### src/rtl/keypad_calc_if.sv
// Keyboard-to-calculator bus: key events in, display value/status out.
interface keypad_calc_if #(
  parameter int unsigned NUM_W = 10
);
  logic             key_valid;
  logic [4:0]       key_code;
  logic [NUM_W-1:0] value;
  logic             neg;
  logic             err;
  logic [1:0]       state;
  logic             key_ack;

  modport master (
    output key_valid, key_code,
    input  value, neg, err, state, key_ack
  );

  modport slave (
    input  key_valid, key_code,
    output value, neg, err, state, key_ack
  );
endinterface

### src/rtl/keypad_calc_core.sv
// Keypad calculator core: DIGITS-digit operand entry, add/subtract, clear, overflow.
// Optional macro CALC_CHAIN_EN lets an operator in RESULT chain the result into A.
module keypad_calc_core #(
  parameter int unsigned DIGITS = 3,
  parameter int unsigned NUM_W  = 10
) (
  input logic          clk_in,
  input logic          rst,
  keypad_calc_if.slave bus
);
  localparam int unsigned MAX_VAL = 10**DIGITS - 1;
  localparam int unsigned CNT_W   = $clog2(DIGITS + 1);
  localparam int unsigned R_W     = NUM_W + 2;

  if (!((64'd1 << NUM_W) > 64'(MAX_VAL))) begin : g_width_chk
    $error("keypad_calc_core: NUM_W too small to hold MAX_VAL");
  end

  typedef enum logic [1:0] {
    ENTER_A = 2'd0,
    ENTER_B = 2'd1,
    RESULT  = 2'd2,
    ERROR   = 2'd3
  } state_t;

  state_t                  st, st_n;
  logic [NUM_W-1:0]        cur, cur_n;
  logic [CNT_W-1:0]        cnt, cnt_n;
  logic signed [NUM_W:0]   a_q, a_n;
  logic                    op_sub, op_sub_n;
  logic [NUM_W-1:0]        value_q, value_n;
  logic                    neg_q, neg_n;
  logic                    err_q, err_n;
  logic                    ack_q, ack_n;

  logic sync1, sync2, sync3;
  logic key_evt_c;

  logic       is_digit, is_op, op_is_sub, is_eq, is_clr;
  logic [3:0] digit;
  logic [NUM_W-1:0]      cur_shift;
  logic signed [R_W-1:0] a_ext, b_ext, r;
  logic [R_W-1:0]        r_abs;
  logic                  ovf;

  // Asynchronous key level into clk_in, then rising-edge detect
  always_ff @(posedge clk_in or posedge rst) begin
    if (rst) begin
      sync1 <= 1'b0;
      sync2 <= 1'b0;
      sync3 <= 1'b0;
    end else begin
      sync1 <= bus.key_valid;
      sync2 <= sync1;
      sync3 <= sync2;
    end
  end
  assign key_evt_c = sync2 & ~sync3;

  // Key index to function decode
  always_comb begin
    is_digit  = 1'b1;
    digit     = 4'd0;
    is_op     = 1'b0;
    op_is_sub = 1'b0;
    is_eq     = 1'b0;
    is_clr    = 1'b0;
    case (bus.key_code)
      5'd0:    digit = 4'd1;
      5'd1:    digit = 4'd2;
      5'd2:    digit = 4'd3;
      5'd4:    digit = 4'd4;
      5'd5:    digit = 4'd5;
      5'd6:    digit = 4'd6;
      5'd8:    digit = 4'd7;
      5'd9:    digit = 4'd8;
      5'd10:   digit = 4'd9;
      5'd13:   digit = 4'd0;
      default: is_digit = 1'b0;
    endcase
    case (bus.key_code)
      5'd3:    is_op = 1'b1;
      5'd11: begin
        is_op     = 1'b1;
        op_is_sub = 1'b1;
      end
      5'd7:    is_eq  = 1'b1;
      5'd12:   is_clr = 1'b1;
      default: ;
    endcase
  end

  // Datapath: decimal shift-in and signed A op B with magnitude/overflow
  always_comb begin
    cur_shift = (cur << 3) + (cur << 1) + NUM_W'(digit);
    a_ext     = {a_q[NUM_W], a_q};
    b_ext     = {2'b00, cur};
    r         = op_sub ? (a_ext - b_ext) : (a_ext + b_ext);
    r_abs     = r[R_W-1] ? -r : r;
    ovf       = r_abs > R_W'(MAX_VAL);
  end

  always_ff @(posedge clk_in or posedge rst) begin
    if (rst) begin
      st      <= ENTER_A;
      cur     <= '0;
      cnt     <= '0;
      a_q     <= '0;
      op_sub  <= 1'b0;
      value_q <= '0;
      neg_q   <= 1'b0;
      err_q   <= 1'b0;
      ack_q   <= 1'b0;
    end else begin
      st      <= st_n;
      cur     <= cur_n;
      cnt     <= cnt_n;
      a_q     <= a_n;
      op_sub  <= op_sub_n;
      value_q <= value_n;
      neg_q   <= neg_n;
      err_q   <= err_n;
      ack_q   <= ack_n;
    end
  end

  always_comb begin
    st_n     = st;
    cur_n    = cur;
    cnt_n    = cnt;
    a_n      = a_q;
    op_sub_n = op_sub;
    value_n  = value_q;
    neg_n    = neg_q;
    err_n    = err_q;
    ack_n    = 1'b0;
    if (key_evt_c) begin
      if (is_clr) begin
        st_n     = ENTER_A;
        cur_n    = '0;
        cnt_n    = '0;
        a_n      = '0;
        op_sub_n = 1'b0;
        value_n  = '0;
        neg_n    = 1'b0;
        err_n    = 1'b0;
        ack_n    = 1'b1;
      end else begin
        case (st)
          ENTER_A, ENTER_B: begin
            if (is_digit) begin
              ack_n = 1'b1;
              // A full operand swallows further digits but still acknowledges them
              if (cnt != CNT_W'(DIGITS)) begin
                cur_n   = cur_shift;
                value_n = cur_shift;
                if (cur != '0 || digit != 4'd0) cnt_n = cnt + CNT_W'(1);
              end
            end else if (is_op) begin
              ack_n    = 1'b1;
              op_sub_n = op_is_sub;
              if (st == ENTER_A) begin
                a_n     = $signed({1'b0, cur});
                cur_n   = '0;
                cnt_n   = '0;
                value_n = '0;
                st_n    = ENTER_B;
              end
            end else if (is_eq && st == ENTER_B) begin
              ack_n = 1'b1;
              cur_n = '0;
              cnt_n = '0;
              if (ovf) begin
                st_n    = ERROR;
                err_n   = 1'b1;
                value_n = '0;
                neg_n   = 1'b0;
              end else begin
                st_n    = RESULT;
                value_n = NUM_W'(r_abs);
                neg_n   = r[R_W-1];
              end
            end
          end
          RESULT: begin
            if (is_digit) begin
              ack_n   = 1'b1;
              st_n    = ENTER_A;
              cur_n   = NUM_W'(digit);
              cnt_n   = CNT_W'(digit != 4'd0);
              value_n = NUM_W'(digit);
              neg_n   = 1'b0;
            end
`ifdef CALC_CHAIN_EN
            else if (is_op) begin
              ack_n    = 1'b1;
              a_n      = neg_q ? -$signed({1'b0, value_q}) : $signed({1'b0, value_q});
              op_sub_n = op_is_sub;
              cur_n    = '0;
              cnt_n    = '0;
              value_n  = '0;
              neg_n    = 1'b0;
              st_n     = ENTER_B;
            end
`else
            else begin
            end
`endif
          end
          default: ;
        endcase
      end
    end
  end

  assign bus.value   = value_q;
  assign bus.neg     = neg_q;
  assign bus.err     = err_q;
  assign bus.state   = st;
  assign bus.key_ack = ack_q;
endmodule

### src/flat_wrapper.sv
// flat-port wrapper written by rule: the top's interface ports become plain ports
module keypad_calc_core_flat 
#(
  parameter int unsigned DIGITS = 3,
  parameter int unsigned NUM_W  = 10
)
  (clk_in, rst, bus_key_valid, bus_key_code, bus_value, bus_neg, bus_err, bus_state, bus_key_ack);
  keypad_calc_if #(.NUM_W(NUM_W)) bus_i ();
  input logic clk_in;
  input logic rst;
  input wire logic [$bits(bus_i.key_valid)-1:0] bus_key_valid;
  input wire logic [$bits(bus_i.key_code)-1:0] bus_key_code;
  output wire logic [$bits(bus_i.value)-1:0] bus_value;
  output wire logic [$bits(bus_i.neg)-1:0] bus_neg;
  output wire logic [$bits(bus_i.err)-1:0] bus_err;
  output wire logic [$bits(bus_i.state)-1:0] bus_state;
  output wire logic [$bits(bus_i.key_ack)-1:0] bus_key_ack;
  assign bus_i.key_valid = bus_key_valid;
  assign bus_i.key_code = bus_key_code;
  assign bus_value = bus_i.value;
  assign bus_neg = bus_i.neg;
  assign bus_err = bus_i.err;
  assign bus_state = bus_i.state;
  assign bus_key_ack = bus_i.key_ack;
  keypad_calc_core #(.DIGITS(DIGITS), .NUM_W(NUM_W)) u_core (.clk_in(clk_in), .rst(rst), .bus(bus_i));
endmodule
### config.mk
export PLATFORM = ihp-sg13g2
export DESIGN_NAME = keypad_calc_core_flat
export DESIGN_NICKNAME = d
export VERILOG_FILES = /design/src/rtl/keypad_calc_if.sv /design/src/rtl/keypad_calc_core.sv /design/src/flat_wrapper.sv
export SDC_FILE = /design/constraint.sdc
export NUM_CORES = 1
export LEC_CHECK = 0
export ABC_CLOCK_PERIOD_IN_PS = 5530
export BUFFER_PORTS_ARGS = -buffer_cell sg13g2_buf_2
export CAP_MARGIN = 10
export CORE_MARGIN = 20
export CORE_UTILIZATION = 68
export DETAILED_ROUTE_END_ITERATION = 8
export GPL_ROUTABILITY_DRIVEN = 0
export MAX_ROUTING_LAYER = Metal4
export PLACE_DENSITY = 0.88
export SETUP_SLACK_MARGIN = 0.5
export SLEW_MARGIN = 20
export SYNTH_ARGS = -nofsm -noshare
export SYNTH_HDL_FRONTEND = slang
export SYNTH_SLANG_ARGS = --single-unit
### constraint.sdc
create_clock -name clk_in -period 5.53 [get_ports clk_in]
set_clock_uncertainty 0.15 [all_clocks]
set_input_delay 1.106 -clock clk_in [delete_from_list [all_inputs] [get_ports clk_in]]
set_output_delay 1.106 -clock clk_in [all_outputs]
set_load 0.02 [all_outputs]
==> results of run 1 <==
## critical path: stages
cell and delay, ps:
buf_2 100, nor2b_1 190, a21oi_1 70, o21ai_1 90, nor2b_1 270, a21oi_1 120, a221oi_1 370, o21ai_1 270
and4_1 160, nor4_1 150, or2_1 110, xnor2_1 120, o21ai_1 80, or2_1 110
## synthesized netlist by cell type, types with 11 or more instances
master     n  area share, %
nor2b_1   12            1.5
buf_1     36            3.5
nand3_1   24            2.9
or2_1     14            1.7
xnor2_1   36            7.0
inv_1     26            1.9
a22oi_1   11            1.6
nand2_1   68            6.6
dfrbpq_1  41             27
o21ai_1   71            8.6
nand2b_1  21            2.5
xor2_1    16            3.1
a21oi_1   50            6.0
nor4_1    13            1.9
a221oi_1  13            2.5
a21o_1    15            2.5
nor3_1    21            2.5
nor2_1    50            4.8
## sequential cells by signal, indices dropped and copies added (netlist names)
signal              cells
u_core.bus.value       10
u_core.sync1            1
u_core.bus.neg          1
u_core.bus.err          1
u_core.sync3            1
u_core.bus.key_ack      1
u_core.sync2            1
u_core.a_q             10
u_core.cnt              2
u_core.op_sub           1
u_core.cur             10
u_core.bus.state        2
## per-layer routing
| metal | up-vias | routed length [um] | global-route usage [%] |
|---|---|---|---|
| Metal5 | - | 0 | - |
| Metal4 | 0 | 1428 | 0.9440 |
| Metal3 | 279 | 6612 | 14.79 |
| Metal2 | 2002 | 7438 | 25.38 |
| Metal1 | 2161 | - | - |
## kinds of logic after synthesis
logic type      count (synthesis)  synth area share, %
buf+inv                        78                8.953
compound gates                160                21.29
xor+xnor                       52                10.07
flops                          41                26.79
simple gates                  265                31.46
mux                             6                1.452
## layout make-up
type | count | share of cell area (%)
multi-input combinational | 483 | 62.94
inverter | 27 | 1.943
timing repair buffer | 65 | 6.682
clock inverter | 7 | 0.4976
clock buffer | 9 | 1.706
sequential | 41 | 26.23
## worst max path at each step
stage          slack (ps)       startpoint  depth (start not counted)                  end
2_1_floorplan        2370  bus_key_code[2]                         16  u_core.bus.value[8]
3_3_place_gp         2180  bus_key_code[1]                         14  u_core.bus.value[8]
3_5_place_dp         1990  bus_key_code[0]                         14  u_core.bus.value[8]
4_1_cts              2240  bus_key_code[0]                         14  u_core.bus.value[8]
5_1_grt              1990    u_core.cur[1]                         15  u_core.bus.value[0]
6_report             2170  bus_key_code[2]                         14  u_core.bus.value[8]
## stage by stage
step / area [um2] / instances
floorplan: 7499 / 602
global placement: 7488 / 616
detailed placement: 7488 / 616
CTS: 7657 / 632
global route: 7657 / 632
finish: 7657 / 632
## where the power goes
part	internal, uW	switching [uW]
clock network	63.6	71.0
registers	517	62.7
logic	349	573
total	929	707
==> out/metrics.yaml, run 1 <==
io_pins: 23
status: "finished, final reports clean"
r2r_cells: 15
rows: 27
relSlewSlack_pct: 81.77
drc: 0
dp_hpwl_um: 12240
numCtsBuffers: 9
vias: 4442
layout_commonest_cell: "o21ai_1"
synth-seq-cells: 41
die-area_um2: 21030
min_path_cells: 0
worstSetupEndpointType: "flip-flop"
post_cts_resized: 0
dr.first_iter.drc_count: 372
drv_cap: 0
totalPowerFinal_uw: 1637
yosysWarningCount: 1
grt_setup_unrepaired: "no"
cellPowerDensity_nw_per_um2: 213.7
worst_slack_ps: 2174
r2r-start: "u_core.cur[1]"
worstPathArrival_ps: 3330
clk_pin_slew_ps: 50
critPathKind: "in -> reg"
pre_cts_slack_ps: 1988
core_um2: 10680
hold_buffers: 0
numPortBuffers: 22
ys_seq_area_share_pct: 26.79
antenna_found_initial: 0
grt_overflow: 0
ir_drop_uv: 1469
drt_pass1_iterations: 4
layout_common_cells: "71 x o21ai_1, 68 x nand2_1, 50 x a21oi_1, 50 x nor2_1, 43 x buf_1"
cts-htree-levels: 3
synth_fp_nets: 610
max_freq_mhz: 298.0
multi_input_area_um2: 4819
hold_violations: 0
hold_slack_ps: 49.77
grt_pass1_vias: 4129
synth.distinct_cells: 34
drv_fanout: 0
clock_latency_ps: 230
crit_required_ps: 5500
tns_ps: 0
num_antenna_cells: 0
worst_pin_slew_ps: 457.2
synth_area_um2: 7499
grt_pass1_wl_um: 25020
cts_tree: "done"
start_util_pct: 70.22
p_leak_uw: 0.2261
hp-start: "u_core.sync1"
syn_area_per_cell_um2: 12.46
ant_nets: 0
fin_util_pct: 71.70
cp-start-kind: "primary input"
drt-vias-per-instance: 7.028
die_w_um: 145.0
critPathMaxFanout: 8
grt_max_degree: 9
maxSlewViolCount: 0
regArea_um2: 2009
layout-drive-gt1-share_pct: 6.171
clockRootBuffer: "buf_4"
cts_setup_buffers: 0
wl_um: 15480
hold_class: "reg -> reg"
clock_sinks: 41
synthCells: 602
synth-main-ff-cell: "dfrbpq_1"
regToRegSetupSlack_ps: 2210
fin_crit_sh_pct: 60.69
tap_cells: 0
r2r-end: "u_core.bus.value[0]"
syn2layout_area_growth_pct: 2.105
finalNetCount: 635
post_drt_wl_per_cell_um: 24.49
layout_min_cycle_time_ps: 3356
fp.dieH_um: 145.0
grt_use_total_pct: 13.81
clk_path_buf_depth: 2
min_to: "u_core.sync2"
setup_violations: 0
fill_cells: 524
No activity file was read; power rests on OpenSTA's default activity.
==> run 2, diff against run 1 <==
--- a/config.mk
+++ b/config.mk
@@ -5,15 +5,15 @@
 export SDC_FILE = /design/constraint.sdc
 export NUM_CORES = 1
 export LEC_CHECK = 0
-export ABC_CLOCK_PERIOD_IN_PS = 5530
+export ABC_CLOCK_PERIOD_IN_PS = 3400
 export BUFFER_PORTS_ARGS = -buffer_cell sg13g2_buf_2
 export CAP_MARGIN = 10
 export CORE_MARGIN = 20
-export CORE_UTILIZATION = 68
+export CORE_UTILIZATION = 63
 export DETAILED_ROUTE_END_ITERATION = 8
 export GPL_ROUTABILITY_DRIVEN = 0
 export MAX_ROUTING_LAYER = Metal4
-export PLACE_DENSITY = 0.88
+export PLACE_DENSITY = 0.82
 export SETUP_SLACK_MARGIN = 0.5
 export SLEW_MARGIN = 20
 export SYNTH_ARGS = -nofsm -noshare
==> constraint.sdc (replaced) <==
create_clock -name clk_in -period 3.4 [get_ports clk_in]
set_clock_uncertainty 0.15 [all_clocks]
set_input_delay 0.68 -clock clk_in [delete_from_list [all_inputs] [get_ports clk_in]]
set_output_delay 0.68 -clock clk_in [all_outputs]
set_load 0.02 [all_outputs]
==> run 2 against run 1 <==
Compared with the run above: register-to-register slack got worse by 1600 ps; non-clock buffer count rose by 39; die area rose by 5.7%; global-route usage fell by 0.29 points; first-iteration DRC count rose by 12%; core utilization fell by 1.8 points; sequential share of layout area fell by 1.1 points; wire length rose by 7.0%; via count rose by 5.3%; cell area rose by 4.8%; sequential cell count did not move; clock-buffer cell count did not move; critical path type is now reg -> reg; critical endpoint is now u_core.bus.err.
==> out/metrics.yaml, run 2 (synthesis gave the netlist of run 1 again) <==
status: "finished, final reports clean"
antenna_found_initial: 0  # unchanged
die_w_um: 149.1  # +2.8%
layout_common_cells: "72 x buf_1, 71 x o21ai_1, 67 x nand2_1"
p_clk_share_pct: 8.1  # about the same
num_antenna_cells: 0  # unchanged
fin_util_pct: 69.91  # -1.8 points
cts-htree-levels: 3  # unchanged
drv_cap: 0  # unchanged
clk_path_buf_depth: 2  # unchanged
worst_slack_ps: 579.2  # -1595 ps
dp_hpwl_um: 12560  # +2.6%
ir_drop_uv: 3196  # +120%
tns_ps: 0  # unchanged
r2r_cells: 17  # +2
crit_required_ps: 3350  # -2150 ps
wl_metal2_um: 8366  # +12%
worstPathArrival_ps: 2770  # -560 ps
vias: 4679  # +5.3%
cellPowerDensity_nw_per_um2: 347.0  # +62%
rows: 28  # +3.7%
start_util_pct: 65.31  # -4.9 points
clock_latency_ps: 230  # about the same
switching_share_pct: 43.05  # -0.14 points
clk_pin_slew_ps: 50  # about the same
layout-drive-gt1-share_pct: 9.538  # +3.4 points
wl_um: 16560  # +7.0%
syn2layout_area_growth_pct: 7.041
setup_violations: 0  # unchanged
drv_fanout: 0  # unchanged
numCtsBuffers: 9  # unchanged
clockRootBuffer: "buf_4"
wl_metal4_um: 1292  # -9.5%
dr.first_iter.drc_count: 417  # +12%
drt-vias-per-instance: 6.973  # -0.79%
grt_max_degree: 9  # unchanged
p_switching_uw: 1199  # +70%
worst_pin_slew_ps: 430.7  # -26.52 ps
grt_overflow: 0  # unchanged
critPathKind: "reg -> reg"
finalNetCount: 674  # +6.1%
post_drt_wl_per_cell_um: 24.68  # +0.77%
numPortBuffers: 22  # unchanged
ant_nets: 0  # unchanged
tap_cells: 0  # unchanged
min_path_cells: 0  # unchanged
grt_pass1_wl_um: 25240  # +0.86%
pre_cts_slack_ps: 294.8  # -1693 ps
critPathMaxFanout: 7  # -1
totalPowerFinal_uw: 2786  # +70%
hold_class: "reg -> reg"
max_freq_mhz: 354.5
cp-start-kind: "flip-flop"
io_pins: 23  # unchanged
drc: 0  # unchanged
cts_tree: "done"
multi_input_area_um2: 4877  # +1.2%
layout_commonest_cell: "buf_1"
fill_cells: 583  # +11%
maxSlewViolCount: 0  # unchanged
power.internal_uw: 1586  # +71%
wl_metal3_um: 6901  # +4.4%
clock_sinks: 41  # unchanged
hold_violations: 0  # unchanged
worstSetupEndpointType: "flip-flop"
p_leak_uw: 0.2515  # +11%
relSlewSlack_pct: 82.82  # +1.1 points
fin_crit_sh_pct: 82.96
regArea_um2: 2014  # +0.27%
grt_pass1_vias: 4156  # +0.65%
die-area_um2: 22230  # +5.7%
seq_power_share_pct: 34.1  # -1.3 points
grt_use_total_pct: 13.52  # -0.29 points
drt_pass1_iterations: 6  # +2
p_comb_share_pct: 57.8  # +1.4 points
layout_min_cycle_time_ps: 2821
grt_setup_unrepaired: "no"
core_um2: 11480  # +7.5%
fp.dieH_um: 149.1  # +2.8%
run 2: path summary, 6_finish.rpt:
kind	endpoint	slack, ps	from
worst min register to register	u_core.sync2	60	u_core.sync1
worst max register to register	u_core.bus.err	580	u_core.cur[1]
min in group asynchronous	u_core.bus.err	660	rst
max in group asynchronous	u_core.a_q[5]	1850	rst
worst min-delay path	u_core.sync2	60	u_core.sync1
worst max-delay path	u_core.bus.err	580	u_core.cur[1]
run 2: metrics by stage:
| stage | cell area [um2] | hold WS, ps | std cells |
|---|---|---|---|
| final | 8027 | 56.23 | 671 |
| after global routing | 8027 | 60.10 | 671 |
| after CTS | 7738 | 55.83 | 641 |
| after detailed placement | 7513 | 37.92 | 619 |
| after global placement | 7513 | 38.24 | 619 |
| after floorplan | 7499 | 33.58 | 602 |
run 2: power groups by stage:
stage	combinational, uW	clock, uW	sequential, uW
3_3_place_gp	1420	0	946
3_5_place_dp	1460	0	950
6_report	1610	225	951
5_1_grt	1740	244	962
2_1_floorplan	1190	0	924
4_1_cts	1490	224	943
run 2: routing by layer:
| metal | track usage (%) | part of all wire (%) | vias up |
|---|---|---|---|
| Metal5 | - | 0 | - |
| Metal4 | 0.2324 | 7.8 | 0 |
| Metal3 | 14.22 | 42 | 283 |
| Metal2 | 25.90 | 51 | 2160 |
| Metal1 | - | - | 2236 |
run 2: cell type report:
cell class	instances	area share, %
clock inverters	7	0.4747
clock buffers	9	1.627
inverters	27	1.854
flip-flops and latches	41	25.09
repair buffers	104	10.19
multi-input cells	483	60.76
run 2: repair_timing:
item | in CTS | in global routing
setup endpoints to repair | 12 | 13
pin swaps | 4 | 20
hold buffers | 0 | 0
resized for setup | 5 | 16
setup buffers | 6 | 30
run 2: critical path: stages, from the launching register on:
cell,delay [ps]
dfrbpq_2,220
buf_2,120
or3_1,170
a221oi_1,220
buf_1,150
nand2_2,110
nand3_1,110
a21o_2,160
a221oi_1,80
a221oi_1,110
buf_2,130
xor2_1,100
o21ai_1,160
mux2_1,220
nor3_2,160
buf_2,130
o21ai_1,100
a22oi_1,90
